===== config.mk =====
export PLATFORM = asap7
export DESIGN_NAME = prescaled_updown_counter
export DESIGN_NICKNAME = d
export VERILOG_FILES = /design/src/rtl/prescaled_updown_counter.sv
export SDC_FILE = /design/constraint.sdc
export NUM_CORES = 1
export LEC_CHECK = 0
export ABC_AREA = 1
export BUFFER_PORTS_ARGS = -buffer_cell BUFx2_ASAP7_75t_R
export CORE_ASPECT_RATIO = 2
export CORE_MARGIN = 1
export CORE_UTILIZATION = 61
export CORNER = TC
export DETAILED_ROUTE_END_ITERATION = 6
export HOLD_SLACK_MARGIN = 8.0
export PLACE_DENSITY_LB_ADDON = 0.05
export SYNTH_ARGS = -nofsm -noshare
export SYNTH_HDL_FRONTEND = slang
export SYNTH_SLANG_ARGS = --single-unit

===== constraint.sdc =====
# times in ps, capacitances in fF
create_clock -name clk -period 476 [get_ports clk]
set_clock_uncertainty 15 [all_clocks]
set_input_delay 71.4 -clock clk [delete_from_list [all_inputs] [get_ports clk]]
set_output_delay 71.4 -clock clk [all_outputs]
set_load 0.5 [all_outputs]

===== src/rtl/prescaled_updown_counter.sv =====
// Modulo-N up/down counter stepped by a clock-enable prescaler tick.
// Supports parallel load with clamp, hold, wrap or saturate, and a terminal-count pulse.
module prescaled_updown_counter #(
  parameter int WIDTH    = 4,
  parameter int MAX_VAL  = (1 << WIDTH) - 1,
  parameter int DIV      = 50_000_000,
  parameter bit SATURATE = 1'b0
) (
  input  logic             clk,
  input  logic             Clear_n,
  input  logic             en,
  input  logic [1:0]       sel,
  input  logic [WIDTH-1:0] load_val,
  output logic [WIDTH-1:0] Q,
  output logic             tick,
  output logic             tc
);

  localparam int               PW      = (DIV > 1) ? $clog2(DIV) : 1;
  localparam logic [PW-1:0]    PRE_TOP = PW'(DIV - 1);
  localparam logic [WIDTH-1:0] MAXV    = WIDTH'(MAX_VAL);

  generate
    if (DIV < 1 || MAX_VAL < 1 || MAX_VAL > (1 << WIDTH) - 1) begin : g_bad_param
      $error("prescaled_updown_counter: illegal DIV/MAX_VAL/WIDTH combination");
    end
  endgenerate

  typedef enum logic [1:0] {
    MODE_UP   = 2'b00,
    MODE_DOWN = 2'b01,
    MODE_LOAD = 2'b10,
    MODE_HOLD = 2'b11
  } mode_e;

  mode_e            mode;
  logic [PW-1:0]    pre_q, pre_d;
  logic [WIDTH-1:0] q_q, q_d;
  logic             tc_q, tc_d;

  assign mode = mode_e'(sel);

  // Gated by Clear_n so the strobe stays low while reset holds pre at 0 (matters for DIV=1).
  assign tick = en & Clear_n & (pre_q == PRE_TOP);

  always_comb begin
    pre_d = pre_q;
    q_d   = q_q;
    tc_d  = 1'b0;
    if (mode == MODE_LOAD) begin
      // Load ignores en and tick, and restarts the prescaler phase.
      pre_d = '0;
      q_d   = (load_val > MAXV) ? MAXV : load_val;
    end else begin
      if (en) pre_d = (pre_q == PRE_TOP) ? '0 : pre_q + 1'b1;
      if (tick) begin
        case (mode)
          MODE_UP: begin
            if (q_q == MAXV) begin
              q_d  = SATURATE ? MAXV : '0;
              tc_d = 1'b1;
            end else begin
              q_d = q_q + 1'b1;
            end
          end
          MODE_DOWN: begin
            if (q_q == '0) begin
              q_d  = SATURATE ? '0 : MAXV;
              tc_d = 1'b1;
            end else begin
              q_d = q_q - 1'b1;
            end
          end
          default: ;
        endcase
      end
    end
  end

  always_ff @(posedge clk or negedge Clear_n) begin
    if (!Clear_n) begin
      pre_q <= '0;
      q_q   <= '0;
      tc_q  <= 1'b0;
    end else begin
      pre_q <= pre_d;
      q_q   <= q_d;
      tc_q  <= tc_d;
    end
  end

  assign Q  = q_q;
  assign tc = tc_q;

endmodule


==> results.md, run 1 <==
Outcome:
- The flow ran to the end, and the final reports show no timing, DRC or antenna violations.

Clock network:
- The number of clock sinks seen by CTS is 31.
- The number of gates resized after CTS was 0.
- TritonCTS built the clock tree.
- After clock tree synthesis, the clock-pin slew on the worst setup and hold paths is approximately 20 ps.
- The total clock buffers created by CTS is 5.
- The maximum buffer depth of the clock tree is 2.
- The number of H-tree levels is 2.
- The number of hold buffers added after CTS was 0.
- Once the clock tree was built, the setup fixing pass inserted 0 buffers.
- The clock latency of the later-clocked register in the worst-skew pair is 55 ps.
- Clock tree synthesis selected as its root buffer the cell BUFx4_ASAP7_75t_R.

GRT:
- Global routing used 9.24% of the available tracks across all layers.
- The number of global-route vias before repair came to around 2500.
- After global routing the overflow that remains totals 0.
- The largest net degree at the start of global routing is 32.
- The first global-routing pass estimated 1190 um of wire.

Logic synthesis:
- Summing the sequential cell areas from Yosys gives 30.3% of the chip area.
- The top cell type's share of synthesized area is 30.3%.
- Counting flops and latches in the post-synthesis netlist gives 31.
- In the post-synthesis netlist, the cell with the most instances is NAND2x1_ASAP7_75t_R.
- The post-synthesis instance area is between 30 and 40 um^2.
- For this run, the number of Yosys warnings is 1.
- The most used flip-flop cell after synthesis is DFFASRHQNx1_ASAP7_75t_R.
- The mean cell area of the mapped netlist is 0.132 um^2.
- Counting instances in the post-synthesis netlist gives the leading cell types as 50 x NAND2x1_ASAP7_75t_R, 38 x NOR2x1_ASAP7_75t_R, 31 x DFFASRHQNx1_ASAP7_75t_R, 31 x INVx1_ASAP7_75t_R, 15 x OAI21x1_ASAP7_75t_R.
- The share of flip-flops with an asynchronous set or reset after synthesis is 100%.
- Of all cell types, the one taking the most synthesized area is DFFASRHQNx1_ASAP7_75t_R.
- After synthesis, the cell types taking the most area are DFFASRHQNx1_ASAP7_75t_R 30%, NAND2x1_ASAP7_75t_R 11%, NOR2x1_ASAP7_75t_R 8.6%.
- Synthesis produced 294 cells.
- The count of cell types in the netlist is 38.

Finish:
- The relative area change from synthesis to final layout is 12.1%.
- The layout has approximately 370 filler cells.
- The total inserted antenna cells is 0.
- The share of final-layout standard cells stronger than drive strength 1 is 24.9%.
- The post-route standard cell area excluding fillers is about 43 um^2.
- The flip-flop and latch area is about 12 um^2.
- The net total in the final layout is 346.
- The footprint of the multi-input gates is 24.2 um^2.

Setup path:
- The endpoint type of the worst setup path is a primary output.
- Along the worst path, the maximum fanout reaches 5.
- The kind of launch point of the worst setup path is a flop.
- The worst endpoint required time is ~400 ps.
- Data on the critical path arrives at its endpoint at just over 300 ps.
- The register-to-register setup slack is 150 ps.
- The critical path in this run is classified as reg2out.

Routing:
- Summed over all nets, wire length on M3 after detailed routing comes to 449 um.
- Dividing the detail-routed wire length by the instance count gives ~1.7 um.
- The DRC violation total after the first TritonRoute iteration is 19.
- The detailed router used layers up to and including M5.
- Detailed routing placed a total of around 36 um of wire on M4.
- After detailed routing, the number of remaining DRC violations is 0.
- The detailed-routing iteration count for the pre-antenna-repair pass is 2.
- The post-route antenna net violation count is 0.
- Dividing the detail-routed via count by the number of cells gives around 6.
- The total wirelength of the detailed-routed design is 717 um.
- The detailed router placed about 2500 vias in this run.
- The detailed router put a total of 216 um of wire on M2.

Power:
- The reported leakage power is approximately 30 nW.
- IR analysis of the VDD net gives a maximum drop of between 2000 and 2500 uV.
- Dividing total power by cell area gives a power density of just under 4000 nW/um^2.

Timing:
- Derived from the worst setup path, the maximum achievable clock frequency is roughly 2600 MHz.
- For the pin with the worst max-slew slack, the measured transition is between 100 and 150 ps.
- The clock period minus worst slack is a little under 400 ps.
- The remaining max-slew budget at the tightest pin is about three fifths.
- For the final routed database, the setup TNS stands at 0 ps.
- The portion of the clock cycle consumed by the worst path in the final layout is between 80% and 90%.
- Setup violations remaining at the end of the flow were counted as 0.
- The final-report max-slew violation count is 0.
- The number of hold violations in the final report is 0.
- Setup repair after global routing left no endpoint under its margin.

Die:
- The boundary pin count is 15.
- In this run the horizontal extent of the chip is 7.64 um.
- The number of placement rows is roughly 40.
- The area of the die is 101 um^2.
- The height of the chip is between 10 and 15 um.
- The initial utilization of the core area, before any placement, comes to 63.0%.
- The floorplan step defined a core boundary enclosing 61.6 um^2.

Run:
- The number of max-cap violations is 0.

Placed design:
- The port buffer count is 14.
- The post-detailed-placement cell area is 42.5 um^2.
- The congestion estimate from routability-driven global placement came to 0.547.
- The HPWL after detailed placement is a little under 600 um.

Hold path:
- The kind of path behind the tightest hold check is in2async.
-- per-layer routing --
| metal | global-route usage [%] | vias to the layer above |
|---|---|---|
| M5 | 2.72 | 0 |
| M3 | 23.0 | 83 |
| M1 | - | 989 |
| M7 | 0 | - |
| M2 | 16.2 | 1430 |
| M6 | 0 | 0 |
| M4 | 2.03 | 14 |
-- kinds of logic after synthesis --
family                    after synthesis  synth area share (%)
other                                   1                 0.113
xor gates and xnor gates                6                  2.52
AOI/OAI and AO/OA                      45                  13.3
and+or+nand+nor                       166                  46.6
DFF                                    31                  30.3
buffers and inverters                  45                  7.18
-- worst max-delay path, cell delays in order, from the launching register on --
cell,delay (ps)
DFFASRHQNx1_ASAP7_75t_R,88
NOR2x2_ASAP7_75t_R,38
NAND2x2_ASAP7_75t_R,35
NOR2x1_ASAP7_75t_R,15
AND3x1_ASAP7_75t_R,22
NAND3x1_ASAP7_75t_R,19
INVx1_ASAP7_75t_R,11
BUFx2_ASAP7_75t_R,19
-- final cells by class --
| class | instances | area share (%) |
|---|---|---|
| multi-input combinational | 217 | 55.7 |
| sequential | 31 | 27.0 |
| timing repair buffer | 15 | 2.55 |
| tie | 31 | 3.12 |
| tap | 82 | 5.50 |
| clock buffer | 8 | 2.15 |
| inverter | 36 | 3.96 |
-- worst paths after layout --
path / start / end / depth (start not counted)
max: pre_q[0]$_DFFE_PN0P_ / tick / 7
min: Clear_n / pre_q[11]$_DFFE_PN0P_ / 2
max reg2reg: pre_q[9]$_DFFE_PN0P_ / pre_q[14]$_DFFE_PN0P_ / 7
min reg2reg: pre_q[3]$_DFFE_PN0P_ / pre_q[3]$_DFFE_PN0P_ / 1
max in group asynchronous: Clear_n / pre_q[22]$_DFFE_PN0P_ / 2
min in group clk: sel[1] / tc$_DFF_PN0_ / 2
-- metrics by stage --
step	setup slack (ps)	std cells	hold slack [ps]	total power [mW]	util, %
global placement	132	412	58.3	0.111	69.1
CTS	85.3	420	29.1	0.171	70.6
finish	85.7	420	28.4	0.171	70.6
global route	74.0	420	28.6	0.177	70.6
detailed placement	130	412	59.3	0.111	69.1
floorplan	187	324	35.2	0.102	-
-- flip-flops by register name, summed over array words and instances, names as in the netlist --
| name | count |
|---|---|
| pre_q | 26 |
| Q | 4 |
| tc | 1 |
-- cells in the final DEF, fill, tap and decap left out, drive strengths merged, types with 4 or more instances in the layout --
cell,synthesis,routed
AND4,6,6
OAI21,15,15
NAND3,9,9
NOR2,50,50
XOR2,5,5
AO21,8,8
BUF,9,23
OA21,6,6
NAND2,55,55
OR3,4,4
INV,36,36
TIEHI,1,31
NOR3,6,6
AND3,17,17
AND2,15,15
DFFASRHQN,31,31
AOI21,10,10
-- power by group --
| group | internal, mW | total [mW] | switching [mW] | leakage [nW] |
|---|---|---|---|---|
| sequential | 0.0548 | 0.0630 | 0.00816 | 4.54 |
| combinational | 0.0190 | 0.0469 | 0.0279 | 24.1 |
| clock | 0.0349 | 0.0607 | 0.0258 | 1.14 |
| total | 0.109 | 0.171 | 0.0619 | 29.7 |
No activity file was read; power rests on OpenSTA's default activity.
==> inputs of run 2 (changes only) <==
Clock period 476 ps to 400 ps, I/O delays scaled along.
==> run 2 against run 1 <==
Final area increased by 0.81%. Count of clock-buffer cells in the layout unchanged. Register-to-register slack worse by 68 ps. Non-clock buffer count rose by 4. Cell count increased by 0.95%. Global-route usage about the same. Sequential cell count did not move. Sequential power increased by 17%. Largest cell class unchanged. Largest power group unchanged.
==> results.md, run 2 (synthesis gave the netlist of run 1 again) <==
Outcome:
- The flow ran to the end, and the final reports show no timing, DRC or antenna violations.

Finish:
- The most flop-heavy register is pre_q.
- The share of the core filled with cells is between 70% and 80%.
- In the layout the commonest cells are 50 x NAND2x1_ASAP7_75t_R, 38 x NOR2x1_ASAP7_75t_R, 31 x DFFASRHQNx1_ASAP7_75t_R, 31 x TIEHIx1_ASAP7_75t_R, 31 x INVx1_ASAP7_75t_R.
- The flip-flop and latch area is 11.8 um^2.
- The net total in the final layout is 350.
- The total inserted antenna cells is 0.
- The layout has 366 filler cells.
- The share of final-layout standard cells stronger than drive strength 1 is around 26%.
- The flip-flop count of the largest register, all copies and words added is 26.
- Leaving out fill and tap cells, the most frequent cell in the layout is NAND2x1_ASAP7_75t_R.
- The multi-input combinational cells in the finished layout cover a total of approximately 24 um^2.
- The relative area change from synthesis to final layout is 13.0%.

Setup path:
- Setup slack on the worst reg-to-reg path comes out at ~81 ps.
- The kind of critical path is reg2out.
- The cell repeated most along the worst path is INVx1_ASAP7_75t_R.
- The family with the most delay on the worst path is simple AND/OR/NAND/NOR gates.
- The kind of launch point of the worst setup path is a flop.
- The cell depth of the worst flop-to-flop path is 8.
- The worst endpoint required time is roughly 330 ps.
- Traced cell by cell, the critical path runs through INVx1 > AND4x1 > AND3x1 > NAND3x1 > INVx1 > BUFx2.
- The startpoint of the worst setup timing path is pre_q[17]$_DFFE_PN0P_.
- The worst setup path is captured at a primary output.
- Together, buffers and inverters on the worst path number 3.
- The slowest stage of the critical path belongs to the cell DFFASRHQNx1_ASAP7_75t_R.
- The maximum fanout along the worst path is 6.
- The critical path data arrival time is roughly 300 ps.
- The endpoint identified for the worst register-to-register timing path is pre_q[15]$_DFFE_PN0P_.
- The largest incremental delay on the critical path is 75 ps.
- The worst register-to-register path begins at pre_q[18]$_DFFE_PN0P_.

Timing:
- The setup-violating endpoint count in the final report is 0.
- The remaining max-slew budget at the tightest pin is about three fifths.
- The clock period minus worst slack is 371 ps.
- For the pin with the worst max-slew slack, the measured transition is between 100 and 150 ps.
- The maximum clock rate is around 2700 MHz.
- In the final timing run, aggregate negative setup slack is 0 ps.
- The number of hold violations in the final report was 0.
- The portion of the clock cycle consumed by the worst path in the final layout is roughly 90%.
- The final-report max-slew violation count is 0.
- Setup repair after global routing left no endpoint under its margin.

Clock network:
- After clock tree synthesis, the clock-pin slew on the worst setup and hold paths is roughly 21 ps.
- Buffers inserted during clock tree synthesis total 5.
- The clock tree from TritonCTS is built.
- The number of hold-repair buffers added at the cts stage is 0.
- The maximum buffer depth of the clock tree is 2.
- After clock tree synthesis, the setup repair step added 0 buffers.
- The number of clock sinks seen by CTS is 31.
- CTS placed an instance of BUFx4_ASAP7_75t_R at the clock tree root.
- The number of H-tree levels is 2.
- The clock latency of the later-clocked register in the worst-skew pair is roughly 55 ps.
- In this run, post-CTS repair resized a total of 0 instances.

GRT:
- The residual overflow from global routing is 0.
- The overall routing resource usage is a little under a tenth.
- The first global-routing pass estimated 1180 um of wire.
- The number of global-route vias before repair is roughly 2500.
- The largest net degree at the start of global routing is 32.

Routing:
- After detailed routing, the average wire length per cell comes to about 1.7 um.
- The detailed-routing iteration count for the pre-antenna-repair pass is 3.
- The post-route antenna net violation count is 0.
- The total wirelength of the detailed-routed design is around 730 um.
- The via count is ~2500.
- For this block, the initial DRC count from the detailed router was 42.
- The final routed DRC violation total is 0.
- After detailed routing, the number of vias per cell comes to between 5 and 6.

Die:
- The floorplan step set the die height to between 10 and 15 um.
- The area of the core is approximately 62 um^2.
- Once the floorplan was initialized, standard cells occupied between 60% and 70% of the core.
- The die covers a little over 100 um^2.
- The horizontal die dimension is between 7 and 8 um.
- The boundary pin count is 15.
- The number of placement rows is 41.

Run:
- The number of max-cap violations is 0.

Placed design:
- The half-perimeter wire length after placement is just under 600 um.
- The port buffer count is 14.
- The routability-driven placement congestion ratio is ~0.55.

Hold path:
- The worst hold path depth is 2.
- The min-delay analysis places its worst path in the category in2reg.
- The launch instance of the worst min-delay path is sel[1].
- The endpoint of the worst hold-timing path is tc$_DFF_PN0_.

Power:
- IR analysis of the VDD net gives a maximum drop of 3460 uV.
- The reported leakage power is between 30 and 40 nW.
- Dividing total power by cell area gives a power density of around 4700 nW/um^2.
## run 2: routing by layer
metal  GRT usage [%]  wire length (um)  part of all wire, %
M7                 0                 0                    0
M6                 0                 0                    0
M2              15.9               212                   29
M5              2.68                16                  2.2
M4              1.75                36                  4.9
M3              23.6               462                   63
## run 2: worst max-delay path by stage
stage / end / slack (ps) / cells past startpoint
after floorplan: tick / 122 / 6
after global placement: pre_q[17]$_DFFE_PN0P_ / 70 / 8
after detailed placement: pre_q[17]$_DFFE_PN0P_ / 67 / 8
after CTS: tick / 27 / 6
after global routing: tick / 16 / 6
final: tick / 29 / 6
## run 2: worst reg2reg max path: cells and delay by family, from the launching register on
kind / cells / stage delay, ps
AOI/OAI and AO/OA: 2 / 95
buffers and inverters: 1 / 22
DFF: 1 / 88
and+or+nand+nor: 5 / 80
## run 2: through the flow
step / area [um^2] / hold slack (ps) / setup slack (ps) / power (mW) / cells
floorplan: 40.1 / 23.8 / 122 / 0.122 / 324
global placement: 42.9 / 59.6 / 69.8 / 0.134 / 416
detailed placement: 42.9 / 58.6 / 66.6 / 0.134 / 416
CTS: 43.8 / 16.2 / 27.2 / 0.206 / 424
global route: 43.8 / 16.0 / 16.5 / 0.213 / 424
finish: 43.8 / 16.6 / 29.3 / 0.206 / 424
## run 2: power by group
part	internal, mW	total, mW	switching (mW)
Sequential	0.0652	0.0737	0.00846
Clock	0.0416	0.0734	0.0319
Combinational	0.0239	0.0589	0.0351
## run 2: area by class of cell
| class | instances | area share (%) |
|---|---|---|
| Clock buffer | 8 | 2.13 |
| Tap cell | 82 | 5.46 |
| Timing Repair Buffer | 19 | 3.33 |
| Sequential cell | 31 | 26.8 |
| Inverter | 36 | 3.93 |
| Multi-Input combinational cell | 217 | 55.2 |
| Tie cell | 31 | 3.09 |
==> inputs of run 3 (changes only) <==
Settings changed: CORE_UTILIZATION 61 to 56.
Clock period 400 ps to 330 ps, I/O delays scaled along.
==> run 3 against run 2 <==
Worst hold slack better by 4.3 ps. Die area is 7.0% higher. Non-clock buffer count is 45 higher. First-iteration DRC count is 43% lower. Final area is 9.6% higher. Clock power is 21% higher. Via count is 11% higher. Sequential share of layout area is 2.4 points lower. Global-route usage is 0.39 points higher. Cell count is 12% higher. Largest cell class unchanged.
==> results.md, run 3 (synthesis gave the netlist of run 1 again) <==
Power:
- Internal power comes to between 0.15 and 0.2 mW.
- The part of the total power dissipated in the clock network is about 34%.
- Summed over all nets, the switching power comes to about 0.094 mW.
- The fraction of power spent switching nets is 36.5%.
- The relative contribution of combinational cells to total power is between 30% and 40%.
- The analysis attributes to cell leakage a power of a little under 40 nW.
- The power density of the placed cells is between 5000 and 6000 nW/um^2.
- The post-route total power is ~0.26 mW.
- The maximum vdd ir drop is approximately 3800 uV.
- The power share of the sequential group is 34.4%.

Placed design:
- Detailed placement ended at an HPWL of 632 um.
- The port buffer count is 14.
- The routability-driven placement congestion ratio is between 0.5 and 0.6.

Timing:
- The worst-margin pin slew is 124 ps.
- The setup-violating endpoint count in the final report is 0.
- The final-report max-slew violation count is 0.
- For the finished layout, the period the worst path requires is about 320 ps.
- The remaining max-slew budget at the tightest pin is 61.3%.
- Across all hold checks on the routed design, the worst slack comes to approximately 21 ps.
- Based on the critical path, the design can be clocked at up to roughly 3100 MHz.
- The number of hold violations in the final report is 0.
- Setup repair after global routing left no endpoint under its margin.
- Summed over all failing endpoints, the final setup total negative slack is 0 ps.
- The portion of the clock cycle consumed by the worst path in the final layout is just under 100%.

Finish:
- The most flop-heavy register is pre_q.
- The total inserted antenna cells is 0.
- The library cell used most frequently in the layout, excluding fill and tap cells, is NAND2x1_ASAP7_75t_R.
- Registers take ~12 um^2.
- From synthesis to final layout, the design area changed by 23.8%.
- In the layout the commonest cells are 49 x NAND2x1_ASAP7_75t_R, 47 x BUFx3_ASAP7_75t_R, 37 x NOR2x1_ASAP7_75t_R.
- The number of inserted filler cells in the final layout is roughly 410.
- The footprint of the multi-input gates is between 20 and 25 um^2.
- The register with the most flip-flops in the layout has 26 of them.
- The net total in the final layout is approximately 400.
- Cells with a size suffix above 1 make up between 30% and 40% of the layout.

Setup path:
- For the worst setup path, the data arrival time is ~250 ps.
- The signal on the critical path passes through NOR2x1 > AND2x2 > AND3x1 > NAND3x1 > INVx1 > BUFx2.
- The slowest stage of the critical path is the DFFASRHQNx1_ASAP7_75t_R cell.
- The largest incremental delay on the critical path is 73 ps.
- In this design, the largest share of critical-path delay is due to simple AND/OR/NAND/NOR gates.
- The kind of critical path is reg2out.
- STA puts the critical path data required time at around 270 ps.
- The number of buffers and inverters on the critical path is 2.
- The startpoint of the worst register-to-register path is pre_q[12]$_DFFE_PN0P_.
- Along the worst path, the maximum fanout reaches 3.
- STA classifies the critical path endpoint as a primary output.
- The startpoint of the worst setup timing path is pre_q[23]$_DFFE_PN0P_.
- The kind of launch point of the worst setup path is a flop.

Die:
- The die covers ~110 um^2.
- The area of the core is ~68 um^2.
- The height of the chip is ~14 um.
- For this configuration, the core starts out at a cell density of around 57%.
- Pin placement for this block handled 15 I/O pins.
- In this run the horizontal extent of the chip is between 7 and 8 um.
- The number of placement rows is 43.

Routing:
- Summed over all layers, the routed wires come to between 800 and 900 um.
- In the routed design, unresolved DRC markers number 0.
- In the routed layout, each cell is associated on average with a via count of roughly 5.8.
- After detailed routing, the average wire length per cell comes to 1.71 um.
- The post-route antenna net violation count is 0.
- For this run, the detailed router's first-pass iteration total came to 2.
- The first routing iteration left 24 violations.
- The final route contains about 2700 vias.

Hold path:
- The kind of path behind the tightest hold check is in2reg.
- In this run the most critical hold path is launched from sel[1].

GRT:
- The total overflow left after global routing is 0.
- The number of global-route vias before repair came to about 2600.
- The first global-routing pass estimated approximately 1300 um of wire.
- In the global route stage, overall resource usage came out at between 9 and 10%.
- Entering global routing, the biggest net connects 32 pins.

Clock network:
- The number of clock sinks seen by CTS is 31.
- TritonCTS built the clock tree.
- The clock root buffer master is BUFx4_ASAP7_75t_R.
- The clock latency of the later-clocked register in the worst-skew pair is about 55 ps.
- The total clock buffers created by CTS is 5.
- The clock tree synthesis step divided the H-tree into 2 levels.
- The maximum buffer depth of the clock tree is 2.
- The clock transition at the registers of the reported paths is 20 ps.

Outcome:
- The flow ran to the end, and the final reports show no timing, DRC or antenna violations.

Run:
- The number of max-cap violations is 0.
-- run 3: cell types whose count changed in the layout (fill, tap and decap cells not counted), sizes merged --
cell	before	now
BUF	27	72
-- run 3: worst paths after layout --
path | end | slack, ps | depth (start not counted)
setup / recovery | tick | 11 | 6
setup reg to reg | pre_q[14]$_DFFE_PN0P_ | 20 | 7
hold reg to reg | pre_q[23]$_DFFE_PN0P_ | 64 | 3
hold / removal | tc$_DFF_PN0_ | 21 | 3
max in group asynchronous | pre_q[21]$_DFFE_PN0P_ | 248 | 3
min in group asynchronous | pre_q[10]$_DFFE_PN0P_ | 21 | 3
-- run 3: timing repair --
item                                   CTS  global route
hold buffers                             2             0
setup buffers                            8            23
endpoints found under the hold margin    7             0
gates resized for setup                  2             2
setup endpoints to repair                1             1
pin swaps                                1             6
-- run 3: power groups by stage --
stage	Clock [mW]	Combinational, mW	Sequential [mW]
CTS	0.0902	0.0764	0.0894
detailed placement	0	0.0728	0.0917
global placement	0	0.0726	0.0914
finish	0.0888	0.0810	0.0892
floorplan	0	0.0563	0.0912
global route	0.0925	0.0849	0.0899
-- run 3: cell type report --
cell class / count / share of cell area [%]
Clock buffer: 8 / 1.94
Inverter: 36 / 3.61
Multi-Input combinational cell: 217 / 50.6
Sequential cell: 31 / 24.5
Tap cell: 86 / 5.22
Tie cell: 31 / 2.82
Timing Repair Buffer: 64 / 11.3
-- run 3: worst register-to-register path, stage by stage (launching register included) --
cell	delay, ps
DFFASRHQNx1_ASAP7_75t_R	72
NOR2x2_ASAP7_75t_R	23
BUFx3_ASAP7_75t_R	23
AND2x2_ASAP7_75t_R	24
NAND3x1_ASAP7_75t_R	24
NOR2x2_ASAP7_75t_R	19
AO21x1_ASAP7_75t_R	65
AOI21x1_ASAP7_75t_R	28
-- run 3: through the flow --
stage | instances | worst slack, ps | util, % | instance area (um^2)
after floorplan | 324 | 52.6 | - | 40.1
after global placement | 432 | 26.5 | 65.1 | 44.0
after detailed placement | 432 | 24.3 | 65.1 | 44.0
final | 473 | 10.6 | 70.9 | 48.0
after global routing | 473 | 2.30 | 70.9 | 48.0
after CTS | 450 | 0.661 | 67.9 | 45.9
-- run 3: metal layers --
metal	global-route usage (%)	wire, um	up-vias	part of all wire [%]
M1	-	-	1089	-
M2	17.6	243	1537	30
M3	23.8	507	105	63
M4	1.47	36	14	4.5
M5	3.01	20	0	2.5
M6	0	0	0	0
M7	0	0	-	0
